**src/rtl/rate_divider_bank_pkg.sv**
```systemverilog
// Shared constants for the rate divider bank: output modes, default width, channel-index width.
// No logic, no latency.
// No flow control.
package rate_div_pkg;

    localparam logic MODE_PULSE  = 1'b0;
    localparam logic MODE_SQUARE = 1'b1;

    localparam int DEF_WIDTH = 26;

    // An index bus is never narrower than one bit, even for a single channel.
    function automatic int chan_w(input int n);
        return (n > 1) ? $clog2(n) : 1;
    endfunction

endpackage

```
**src/rtl/rate_divider_bank_channel.sv**
```systemverilog
// One divider channel: down-counter, divisor/mode registers, registered tick/square output.
// Latency: a terminal count shows on clock_out one cycle later; a write applies on the next edge.
// Backpressure: with RATE_DIV_SHADOW_EN a retune of a running channel waits in a shadow until its terminal.
module rate_divider_channel
    import rate_div_pkg::*;
#(
    parameter int WIDTH = DEF_WIDTH
) (
    input  logic             clock_in,
    input  logic             clear,
    input  logic             active,
    input  logic             wr_stb,
    input  logic [WIDTH-1:0] wr_divisor,
    input  logic             wr_mode,
    output logic             clock_out,
    output logic             pending
);

    localparam logic [WIDTH-1:0] ONE = WIDTH'(1);

    logic [WIDTH-1:0] div;
    logic [WIDTH-1:0] cnt;
    logic [WIDTH-1:0] nxt_cnt;
    logic             mode;
    logic             live;
    logic             term;
    logic             nxt_out;

    assign live = active && (div != '0);
    assign term = live && (cnt == '0);

    function automatic logic [WIDTH-1:0] first_cnt(input logic [WIDTH-1:0] d);
        return (d == '0) ? '0 : d - ONE;
    endfunction

    always_comb begin
        nxt_cnt = cnt;
        nxt_out = (mode == MODE_SQUARE) ? clock_out : 1'b0;
        if (term) begin
            nxt_cnt = div - ONE;
            nxt_out = (mode == MODE_SQUARE) ? ~clock_out : 1'b1;
        end else if (live) begin
            nxt_cnt = cnt - ONE;
        end
    end

`ifdef RATE_DIV_SHADOW_EN
    logic [WIDTH-1:0] sh_div;
    logic             sh_mode;

    always_ff @(posedge clock_in or posedge clear) begin
        if (clear) begin
            div       <= '0;
            cnt       <= '0;
            mode      <= MODE_PULSE;
            clock_out <= 1'b0;
            sh_div    <= '0;
            sh_mode   <= MODE_PULSE;
            pending   <= 1'b0;
        end else if (wr_stb && !live) begin
            div       <= wr_divisor;
            mode      <= wr_mode;
            cnt       <= first_cnt(wr_divisor);
            clock_out <= 1'b0;
        end else if (pending && !live) begin
            div       <= sh_div;
            mode      <= sh_mode;
            cnt       <= first_cnt(sh_div);
            clock_out <= 1'b0;
            pending   <= 1'b0;
        end else begin
            if (wr_stb) begin
                sh_div  <= wr_divisor;
                sh_mode <= wr_mode;
                pending <= 1'b1;
            end
            // The closing terminal still ticks with the old setting; the new period starts right after it.
            if (term && pending) begin
                div       <= sh_div;
                mode      <= sh_mode;
                cnt       <= first_cnt(sh_div);
                clock_out <= (sh_div == '0) ? 1'b0 : nxt_out;
                pending   <= 1'b0;
            end else begin
                cnt       <= nxt_cnt;
                clock_out <= nxt_out;
            end
        end
    end
`else
    assign pending = 1'b0;

    always_ff @(posedge clock_in or posedge clear) begin
        if (clear) begin
            div       <= '0;
            cnt       <= '0;
            mode      <= MODE_PULSE;
            clock_out <= 1'b0;
        end else if (wr_stb) begin
            div       <= wr_divisor;
            mode      <= wr_mode;
            cnt       <= first_cnt(wr_divisor);
            clock_out <= 1'b0;
        end else begin
            cnt       <= nxt_cnt;
            clock_out <= nxt_out;
        end
    end
`endif

endmodule

```
**src/rtl/rate_divider_bank.sv**
```systemverilog
// Multi-channel rate divider: per-channel enable ticks or 50% squares at clock_in/D (shadow retune: RATE_DIV_SHADOW_EN).
// Latency: outputs registered, one cycle after each terminal count; writes land on the next edge.
// Backpressure: wr_ready drops while the addressed channel holds a pending shadow write.
module rate_divider_bank
    import rate_div_pkg::*;
#(
    parameter int CHANNELS = 4,
    parameter int WIDTH    = DEF_WIDTH
) (
    input  logic                        clock_in,
    input  logic                        clear,
    input  logic                        enable,
    input  logic [CHANNELS-1:0]         ch_enable,
    input  logic                        wr_valid,
    output logic                        wr_ready,
    input  logic [chan_w(CHANNELS)-1:0] wr_chan,
    input  logic [WIDTH-1:0]            wr_divisor,
    input  logic                        wr_mode,
    output logic [CHANNELS-1:0]         clock_out,
    output logic [CHANNELS-1:0]         pending
);

    localparam int CW = chan_w(CHANNELS);

    logic wr_acc;

`ifdef RATE_DIV_SHADOW_EN
    // Padding to the full index range makes out-of-range channels read as never pending.
    logic [2**CW-1:0] pend_pad;
    assign pend_pad = (2**CW)'(pending);
    assign wr_ready = ~pend_pad[wr_chan];
`else
    assign wr_ready = 1'b1;
`endif

    assign wr_acc = wr_valid && wr_ready;

    for (genvar i = 0; i < CHANNELS; i++) begin : g_ch
        rate_divider_channel #(
            .WIDTH(WIDTH)
        ) u_ch (
            .clock_in  (clock_in),
            .clear     (clear),
            .active    (enable && ch_enable[i]),
            .wr_stb    (wr_acc && (wr_chan == CW'(i))),
            .wr_divisor(wr_divisor),
            .wr_mode   (wr_mode),
            .clock_out (clock_out[i]),
            .pending   (pending[i])
        );
    end

endmodule

```
**config.mk**
```make
export PLATFORM = asap7
export DESIGN_NAME = rate_divider_bank
export DESIGN_NICKNAME = d
export VERILOG_FILES = /design/src/rtl/rate_divider_bank_pkg.sv /design/src/rtl/rate_divider_bank_channel.sv /design/src/rtl/rate_divider_bank.sv
export SDC_FILE = /design/constraint.sdc
export NUM_CORES = 1
export LEC_CHECK = 0
export ABC_CLOCK_PERIOD_IN_PS = 1110
export CAP_MARGIN = 20
export CORE_AREA = 1 1 23.2 23.4
export CORNER = TC
export CTS_CLUSTER_DIAMETER = 20
export DETAILED_ROUTE_END_ITERATION = 10
export DIE_AREA = 0 0 24.2 24.4
export DONT_BUFFER_PORTS = 1
export GPL_TIMING_DRIVEN = 0
export PLACE_DENSITY_LB_ADDON = 0.15
export SYNTH_ARGS = -nofsm -noshare
export SYNTH_HDL_FRONTEND = slang
export SYNTH_SLANG_ARGS = --single-unit
```
**constraint.sdc**
```tcl
# times in ps, capacitances in fF
create_clock -name clock_in -period 1110 [get_ports clock_in]
set_input_delay 166.5 -clock clock_in [delete_from_list [all_inputs] [get_ports clock_in]]
set_output_delay 166.5 -clock clock_in [all_outputs]
set_load 1 [all_outputs]
```
==> results of run 1 <==
==> worst max-delay path by stage <==
stage | to | slack (ps) | depth (start not counted)
6_report | g_ch[3].u_ch.cnt[4] | 561 | 12
5_1_grt | g_ch[3].u_ch.cnt[4] | 557 | 12
4_1_cts | g_ch[3].u_ch.cnt[4] | 570 | 12
3_5_place_dp | g_ch[3].u_ch.cnt[4] | 486 | 12
3_3_place_gp | g_ch[1].u_ch.div[8] | 145 | 1
2_1_floorplan | g_ch[0].u_ch.clock_out | 350 | 1
==> where the power goes <==
part           leakage (nW)  internal (mW)  switching, mW
clock network          8.77          0.101         0.0902
registers              39.9          0.262         0.0623
logic                   123          0.135          0.114
==> flip-flops by register name, summed over array words and instances, names as in the netlist <==
signal	cells
g_ch.u_ch.clock_out	4
g_ch.u_ch.div	104
g_ch.u_ch.cnt	104
g_ch.u_ch.mode	4
==> routing by layer <==
layer	up-vias	routed length, microns
M7	-	0
M6	0	1
M5	4	140
M4	107	798
M3	1326	3360
M2	10395	2440
M1	6086	-
==> layout by cell type (no fill, tap or decap), types with 31 or more instances in the layout <==
cell / synthesis / layout
INVx1: 74 / 73
OA211x2: 40 / 40
TIEHIx1: 1 / 217
OR3x1: 52 / 52
AND3x1: 107 / 107
DFFASRHQNx1: 216 / 216
BUFx2: 98 / 99
XNOR2x2: 39 / 39
NAND2x1: 156 / 156
OAI21x1: 31 / 31
OA21x2: 207 / 207
AND4x1: 114 / 114
OR2x2: 37 / 37
AOI21x1: 37 / 37
XOR2x2: 33 / 33
AND5x1: 34 / 34
AO21x1: 74 / 74
NOR2x1: 36 / 36
AND2x2: 78 / 78
==> logic make-up (layout without fill, tap and decap cells) <==
kind of cell | count (synthesis) | after routing | share of synthesized area
XOR/XNOR | 72 | 72 | 0.0518
flip-flops | 216 | 216 | 0.367
other | 2 | 221 | 0.000392
buffers and inverters | 178 | 208 | 0.0506
AND/OR/NAND/NOR | 640 | 640 | 0.270
AO/OA/AOI/OAI | 493 | 493 | 0.260
==> worst register-to-register path, stage by stage, from the launching register on <==
cell         delay [ps]
DFFASRHQNx1          80
AND3x1               42
AND5x1               48
AO21x1               25
BUFx2                37
OA31x2               49
AND3x1               48
AND4x1               46
AND5x1               51
XNOR2x2              32
OA222x2              33
==> metrics by stage <==
stage	setup slack (ps)	hold WS, ps	utilization
2_1_floorplan	350	61.9	-
3_3_place_gp	145	66.5	0.484
3_5_place_dp	486	66.3	0.488
4_1_cts	570	66.6	0.499
5_1_grt	557	69.1	0.499
6_report	561	67.1	0.499
==> cell type report <==
type                    count  area (sq um)  share of cell area
clock buffers              20          5.23              0.0214
flip-flops and latches    216          81.9               0.334
plain buffers             104          8.05              0.0329
repair buffers              4          1.63             0.00667
tie cells                 221          9.67              0.0395
inverters                  74          3.28              0.0134
well taps                 164          4.78              0.0195
multi-input cells        1205           130               0.530
clock inverters             6         0.569             0.00232
==> cell usage after synthesis (all sizes together), types with 31 or more instances <==
cell | instances | share of area
OA21 | 207 | 0.095
AND4 | 114 | 0.052
XNOR2 | 39 | 0.028
INV | 74 | 0.015
AOI21 | 37 | 0.019
AND2 | 78 | 0.031
XOR2 | 33 | 0.024
OR2 | 37 | 0.015
OA211 | 40 | 0.021
BUF | 104 | 0.036
AND3 | 107 | 0.042
NOR2 | 38 | 0.015
DFFASRHQN | 216 | 0.37
OR3 | 52 | 0.020
NAND2 | 156 | 0.061
AND5 | 34 | 0.018
OAI21 | 31 | 0.016
AO21 | 80 | 0.032
==> results.json, run 1 <==
{
  "cp.required_ps": 1185,
  "slowest_delay_ps": 62,
  "ff2ff_path_depth": 10,
  "rsz0062_at_grt": "false",
  "areaGrowthSynthToFinish_pct": 9.79,
  "coreArea_sq_um": 490,
  "total_power_uw": 765,
  "first_iter_violations": 445,
  "critPathTopFamily": "simple AND/OR/NAND/NOR gates",
  "syn_inst": 1601,
  "critPathLaunchType": "input port",
  "critPathBufInv": 5,
  "start_util": 0.455,
  "skew_ps": 8.51,
  "final_layout_size_suffix_gt1_frac": 0.333,
  "ys_types": 43,
  "use_m2": 0.320,
  "num-fill-cells": 2603,
  "cts_buffer_depth": 3,
  "place_area_sq_um": 239,
  "synth-seq-cells": 216,
  "rows": 82,
  "yosysWarnings": 1,
  "drt-total-wl_microns": 6730,
  "routedWlPerCell_microns": 3.34,
  "post_drt_via_cell_ratio": 8.90,
  "worst_slew_pin_slew_ps": 117,
  "place_inst": 1988,
  "period_needed_ps": 549,
  "crit_fanout": 10,
  "setup_viol": 0,
  "worstHoldStart": "g_ch[2].u_ch.cnt[5]",
  "antenna_cells": 0,
  "fp.dieW_microns": 24.2,
  "dp_hpwl_microns": 4860,
  "vias": 17918,
  "critical_path_class": "in -> reg",
  "die_y_microns": 24.4,
  "fin_tns_setup_ps": 0,
  "pin_count": 46,
  "grt_max_degree": 58,
  "cts_hold_buf": 0,
  "holdPathStages": 1,
  "max_freq_mhz": 1820,
  "finalMaxSlewViolations": 0,
  "finalInstanceArea_sq_um": 245,
  "insertion_delay_ps": 88,
  "grt_use_m4": 0.0316,
  "numClockSinks": 216,
  "stdcell_count": 2014,
  "postRouteAntennaNets": 0,
  "drtPass1Iterations": 4,
  "h-tree-depth": 1,
  "gp_congestion": 0.651,
  "clkTransAtPathRegs_ps": 16,
  "cp_cell_sequence": "BUFx4f, OR5x1, OR3x1, BUFx6f, OR5x1, BUFx3, OR4x2, NOR3x2, BUFx6f, AO21x1, INVx1, AO221x1",
  "p_per_area_mw_per_mm2": 3120,
  "drv_cap": 0,
  "cts_setup_buffers": 0,
  "grt-busiest-layer": "M2",
  "hold_class": "reg -> reg",
  "grt_pass1_wl_microns": 9570,
  "r2r_end": "g_ch[3].u_ch.cnt[15]",
  "crit_path_top_delay_cell": "OR5x1",
  "end_kind": "flip-flop",
  "ys.flop_type": "DFFASRHQNx1",
  "grt_pass1_vias": 14860,
  "status": "completed",
  "relSlewSlack": 0.636,
  "startpoint": "wr_divisor[0]",
  "drc_errors": 0,
  "min_to": "g_ch[2].u_ch.cnt[5]",
  "arrival_ps": 623,
  "io_buffers": 0,
  "cts_resized": 0,
  "reg2reg_from": "g_ch[3].u_ch.div[17]",
  "synthArstFlopShare": 1.00,
  "avgSynthCellArea_sq_um": 0.139,
  "final_nets": 1878,
  "synth_area_sq_um": 223,
  "ys_seq_area_frac": 0.367,
  "worst-r2r-setup-slack_ps": 601,
  "numCtsBuffers": 15,
  "cts_tree": "done",
  "grt_usage": 0.134,
  "overflow": 0,
  "cts_root_buffer": "BUFx8",
  "p_leak_nw": 171,
  "die_area_sq_um": 590,
  "hold_violations": 0,
  "m3_usage": 0.280,
  "ir_drop_v": 0.00154,
  "fin_crit_sh": 0.494
}
Power figures use the tool's default switching activity.
==> run 2, diff against run 1 <==
ABC_CLOCK_PERIOD_IN_PS = 580   (was 1110)
clock period = 580 ps   (was 1110 ps; I/O delays follow)
==> run 2 against run 1 <==
Die area unchanged. Combinational power up 91%. Critical path depth down 2. Utilization down 0.077 points. Wire length up 0.58%. Cell count about the same. Sequential power up 91%. Non-clock buffer count unchanged. Register-to-register slack worse by 540 ps. Clock power up 89%. Flip-flop and latch count unchanged. Largest cell class unchanged. Largest power group unchanged.
==> results.json, run 2 (same netlist as run 1, synthesis figures left out) <==
{
  "ir_drop_v": 0.00271,
  "cts_tree": "done",
  "dp_slack_ps": 33.3,
  "crit_fanout": 10,
  "setup_viol": 0,
  "cp.required_ps": 647,
  "top_regs": "g_ch.u_ch.cnt: 104 flops, g_ch.u_ch.div: 104 flops",
  "cts_root_buffer": "BUFx8",
  "insertion_delay_ps": 86,
  "p_per_area_mw_per_mm2": 5970,
  "period_needed_ps": 516,
  "critical_path_class": "reg -> reg",
  "gp_congestion": 0.643,
  "total_power_mw": 1.46,
  "overflow": 0,
  "cts_resized": 0,
  "fin_ws_ps": 64.4,
  "hold_violations": 0,
  "fin_crit_sh": 0.889,
  "drt-total-wl_microns": 6770,
  "coreArea_sq_um": 490,
  "areaGrowthSynthToFinish_pct": 9.62,
  "seqPwrFrac": 0.425,
  "fin_util": 0.499,
  "grt_pass1_wl_microns": 9650,
  "skew_ps": 8.68,
  "rows": 82,
  "die_y_microns": 24.4,
  "vias": 18035,
  "drc_errors": 0,
  "numClockSinks": 216,
  "final_common_cell": "TIEHIx1",
  "grt_pass1_vias": 14944,
  "final_nets": 1878,
  "critPathTopFamily": "simple AND/OR/NAND/NOR gates",
  "relSlewSlack": 0.384,
  "hold_slack_ps": 3.72,
  "worst_slew_pin_slew_ps": 197,
  "drv_cap": 0,
  "critPathBufInv": 1,
  "fp.dieW_microns": 24.2,
  "crit_path_top_delay_cell": "DFFASRHQNx1",
  "critPathLaunchType": "flip-flop",
  "max_freq_mhz": 1940,
  "pin_count": 46,
  "status": "completed",
  "h-tree-depth": 1,
  "p_leak_nw": 171,
  "end_kind": "flip-flop",
  "finalMaxSlewViolations": 0,
  "grt_usage": 0.135,
  "fin_tns_setup_ps": 0,
  "antenna_cells": 0,
  "power_switching_uw": 508,
  "p_int_uw": 950,
  "grt_max_degree": 63,
  "dp_hpwl_microns": 4870,
  "first_iter_violations": 477,
  "die_area_sq_um": 590,
  "arrival_ps": 583,
  "drtPass1Iterations": 7,
  "slowest_delay_ps": 81,
  "clkTransAtPathRegs_ps": 24,
  "hold_class": "in -> reg",
  "routedWlPerCell_microns": 3.36,
  "rsz0062_at_grt": "false",
  "post_drt_via_cell_ratio": 8.96,
  "postRouteAntennaNets": 0,
  "clockPowerShare": 0.248,
  "io_buffers": 0,
  "numCtsBuffers": 15,
  "cts_buffer_depth": 3,
  "cp_cell_sequence": "AND3x1, AND5x1, AO21x1, BUFx2, OA31x2, AND3x1, AND4x1, AND5x1, XNOR2x2, OA222x2",
  "final_layout_size_suffix_gt1_frac": 0.333,
  "start_util": 0.455,
  "combPwrFrac": 0.326,
  "p_sw_frac": 0.349,
  "layout.cells.most_common_list": "217 x TIEHIx1, 216 x DFFASRHQNx1, 207 x OA21x2"
}
-- run 2: per-layer routing --
layer  vias to the layer above  track usage  wire length (microns)
M1                        6085            -                      -
M5                           2       0.0264                    186
M3                        1371        0.277                   3310
M4                         124       0.0262                    817
M7                           -            0                      0
M2                       10453        0.330                   2460
M6                           0            0                      0
-- run 2: what timing repair did --
| item | in CTS | in global routing |
|---|---|---|
| hold buffers | 1 | 0 |
| setup buffers | 0 | 0 |
| hold endpoints to repair | 12 | 0 |
-- run 2: layout make-up --
| cell class | instances | area (sq um) |
|---|---|---|
| sequential | 216 | 81.9 |
| clock inverter | 5 | 0.437 |
| buffer | 104 | 8.05 |
| tap | 164 | 4.78 |
| clock buffer | 20 | 5.21 |
| timing repair buffer | 4 | 1.39 |
| inverter | 74 | 3.31 |
| fill | 2565 | 246 |
| multi-input combinational | 1205 | 130 |
| tie | 221 | 9.67 |
-- run 2: worst register-to-register path, delay by kind of cell (launching register included) --
family,cells,stage delay [ps]
simple gates,5,238
compound gates,3,107
flops,1,81
buf+inv,1,37
xor+xnor,1,33
-- run 2: power by group through the flow --
stage	sequential (mW)	combinational [mW]	clock, mW
after floorplan	0.599	0.424	0
after global placement	0.629	0.463	0
after detailed placement	0.624	0.471	0
after CTS	0.618	0.472	0.362
after global routing	0.626	0.495	0.375
final	0.620	0.476	0.362
-- run 2: final timing paths --
kind	start	to	slack, ps	cells past startpoint
worst min register to register	g_ch[2].u_ch.cnt[5]	g_ch[2].u_ch.cnt[5]	68	1
max in group asynchronous	clear	g_ch[1].u_ch.div[3]	379	4
worst max-delay path	g_ch[3].u_ch.div[17]	g_ch[3].u_ch.cnt[15]	64	10
min in group asynchronous	clear	g_ch[0].u_ch.cnt[22]	15	2
worst min-delay path	wr_divisor[17]	g_ch[3].u_ch.div[17]	4	1
worst max register to register	g_ch[3].u_ch.div[17]	g_ch[3].u_ch.cnt[15]	64	10
-- run 2: through the flow --
step / std cells / cell area (sq um)
6_report: 2013 / 244
5_1_grt: 2013 / 244
3_3_place_gp: 1984 / 237
2_1_floorplan: 1820 / 233
4_1_cts: 2013 / 244
3_5_place_dp: 1987 / 239
==> run 3, diff against run 2 <==
PLACE_DENSITY = 0.72   (was unset)
PLACE_DENSITY_LB_ADDON = unset   (was 0.15)
==> run 3 against run 2 <==
Fmax fell by 0.15%. Count of clock-buffer cells in the layout is 2 lower. Worst hold slack improved by 1.7 ps. Final area decreased by 0.16%. Cell count hardly changed. Utilization decreased by 0.077 points. Clock skew is 1.5 ps higher. Clock power fell by 2%. Worst setup slack got worse by 0.76 ps. Wire length fell by 4.7%. Sequential share of layout area is 0.052 points higher. Combinational power is essentially flat.
==> results.json, run 3 (same netlist as run 1, synthesis figures left out) <==
{
  "fp.dieW_microns": 24.2,
  "start_util": 0.455,
  "critical_path_class": "reg -> reg",
  "fin_crit_sh": 0.890,
  "arrival_ps": 585,
  "cts_buffer_depth": 3,
  "drt-total-wl_microns": 6450,
  "layout.cells.most_common_list": "217 x TIEHIx1, 216 x DFFASRHQNx1, 207 x OA21x2",
  "place_area_sq_um": 238,
  "p_leak_nw": 170,
  "overflow": 0,
  "vias": 18075,
  "ir_drop_v": 0.00269,
  "setup_viol": 0,
  "insertion_delay_ps": 89,
  "skew_ps": 10.2,
  "grt_usage": 0.128,
  "worst_slew_pin_slew_ps": 158,
  "numCtsBuffers": 15,
  "drtPass1Iterations": 5,
  "hold_violations": 0,
  "final_nets": 1877,
  "num-fill-cells": 2444,
  "crit_fanout": 10,
  "top_regs": "g_ch.u_ch.cnt: 104 flops, g_ch.u_ch.div: 104 flops",
  "cts_tree": "done",
  "fin_tns_setup_ps": 0,
  "seqCellArea_sq_um": 81.9,
  "grt_pass1_vias": 15268,
  "p_per_area_mw_per_mm2": 5940,
  "drv_cap": 0,
  "dp_hpwl_microns": 4630,
  "rows": 82,
  "hold_class": "in -> reg",
  "dp_slack_ps": 40.6,
  "end_kind": "flip-flop",
  "rsz0062_at_grt": "false",
  "cts_hold_buf": 1,
  "drc_errors": 0,
  "routedWlPerCell_microns": 3.21,
  "die_y_microns": 24.4,
  "cts_resized": 0,
  "critPathLaunchType": "flip-flop",
  "cts_root_buffer": "BUFx8",
  "first_iter_violations": 414,
  "gp_congestion": 0.641,
  "finalMaxSlewViolations": 0,
  "die_area_sq_um": 590,
  "status": "completed",
  "io_buffers": 0,
  "clkTransAtPathRegs_ps": 19,
  "final_common_cell": "TIEHIx1",
  "finalInstanceArea_sq_um": 244,
  "cp.required_ps": 649,
  "pin_count": 46,
  "cts_setup_buffers": 0,
  "multi_input_area_sq_um": 130,
  "antenna_cells": 0,
  "period_needed_ps": 516,
  "coreArea_sq_um": 490,
  "post_drt_via_cell_ratio": 8.99,
  "relSlewSlack": 0.507,
  "final_layout_size_suffix_gt1_frac": 0.332,
  "areaGrowthSynthToFinish_pct": 9.45,
  "grt_pass1_wl_microns": 9310,
  "numClockSinks": 216,
  "h-tree-depth": 1,
  "max_freq_mhz": 1940,
  "postRouteAntennaNets": 0,
  "fin_ws_ps": 63.7,
  "grt_max_degree": 84
}
-- run 3: cell count changes in the layout (fill, tap and decap cells not counted) --
cell / previous run / this run
CKINVDCx6p67: 0 / 1
BUFx10: 2 / 1
INVx5: 2 / 1
BUFx8: 5 / 4
INVx3: 2 / 1
BUFx24: 3 / 2
INVx6: 1 / 2
INVx8: 0 / 1
-- run 3: power breakdown --
part / switching [mW] / total, mW / internal, mW
combinational: 0.217 / 0.475 / 0.257
clock: 0.172 / 0.354 / 0.181
sequential: 0.120 / 0.621 / 0.501
-- run 3: layout make-up --
cell class,count,area share
plain buffers,104,0.0330
clock buffers,18,0.0198
clock inverters,6,0.00358
inverters,74,0.0136
multi-input cells,1205,0.532
flip-flops and latches,216,0.335
well taps,164,0.0196
tie cells,221,0.0396
repair buffers,3,0.00388
-- run 3: worst paths after layout --
check,start,to,slack (ps),cells after the start
min in group asynchronous,clear,g_ch[0].u_ch.cnt[22],21,2
setup reg to reg,g_ch[3].u_ch.div[14],g_ch[3].u_ch.cnt[15],64,10
hold reg to reg,g_ch[2].u_ch.cnt[5],g_ch[2].u_ch.cnt[5],66,1
max in group asynchronous,clear,g_ch[1].u_ch.div[4],422,3
hold / removal,wr_divisor[11],g_ch[1].u_ch.div[11],5,1
setup / recovery,g_ch[3].u_ch.div[14],g_ch[3].u_ch.cnt[15],64,10
-- run 3: through the flow --
step	hold WS (ps)	std cells	power (mW)	utilization
finish	5.38	2011	1.45	0.498
CTS	4.38	2011	1.44	0.498
floorplan	61.9	1820	1.02	-
global placement	67.2	1984	1.09	0.484
detailed placement	65.5	1986	1.09	0.486
global route	1.75	2011	1.48	0.498
-- run 3: layer usage --
metal / track usage / wire [microns]
M6: 0 / 2
M4: 0.0362 / 990
M2: 0.296 / 2080
M7: 0 / 0
M3: 0.263 / 3130
M5: 0.0308 / 246
-- run 3: critical path, cell delays in order, from the launching register on --
cell and delay, ps:
DFFASRHQNx1 80, AND4x1 43, AND5x1 48, AO21x1 25, BUFx2 37, OA31x2 49
AND3x1 49, AND4x1 47, AND5x1 51, XNOR2x2 31, OA222x2 33
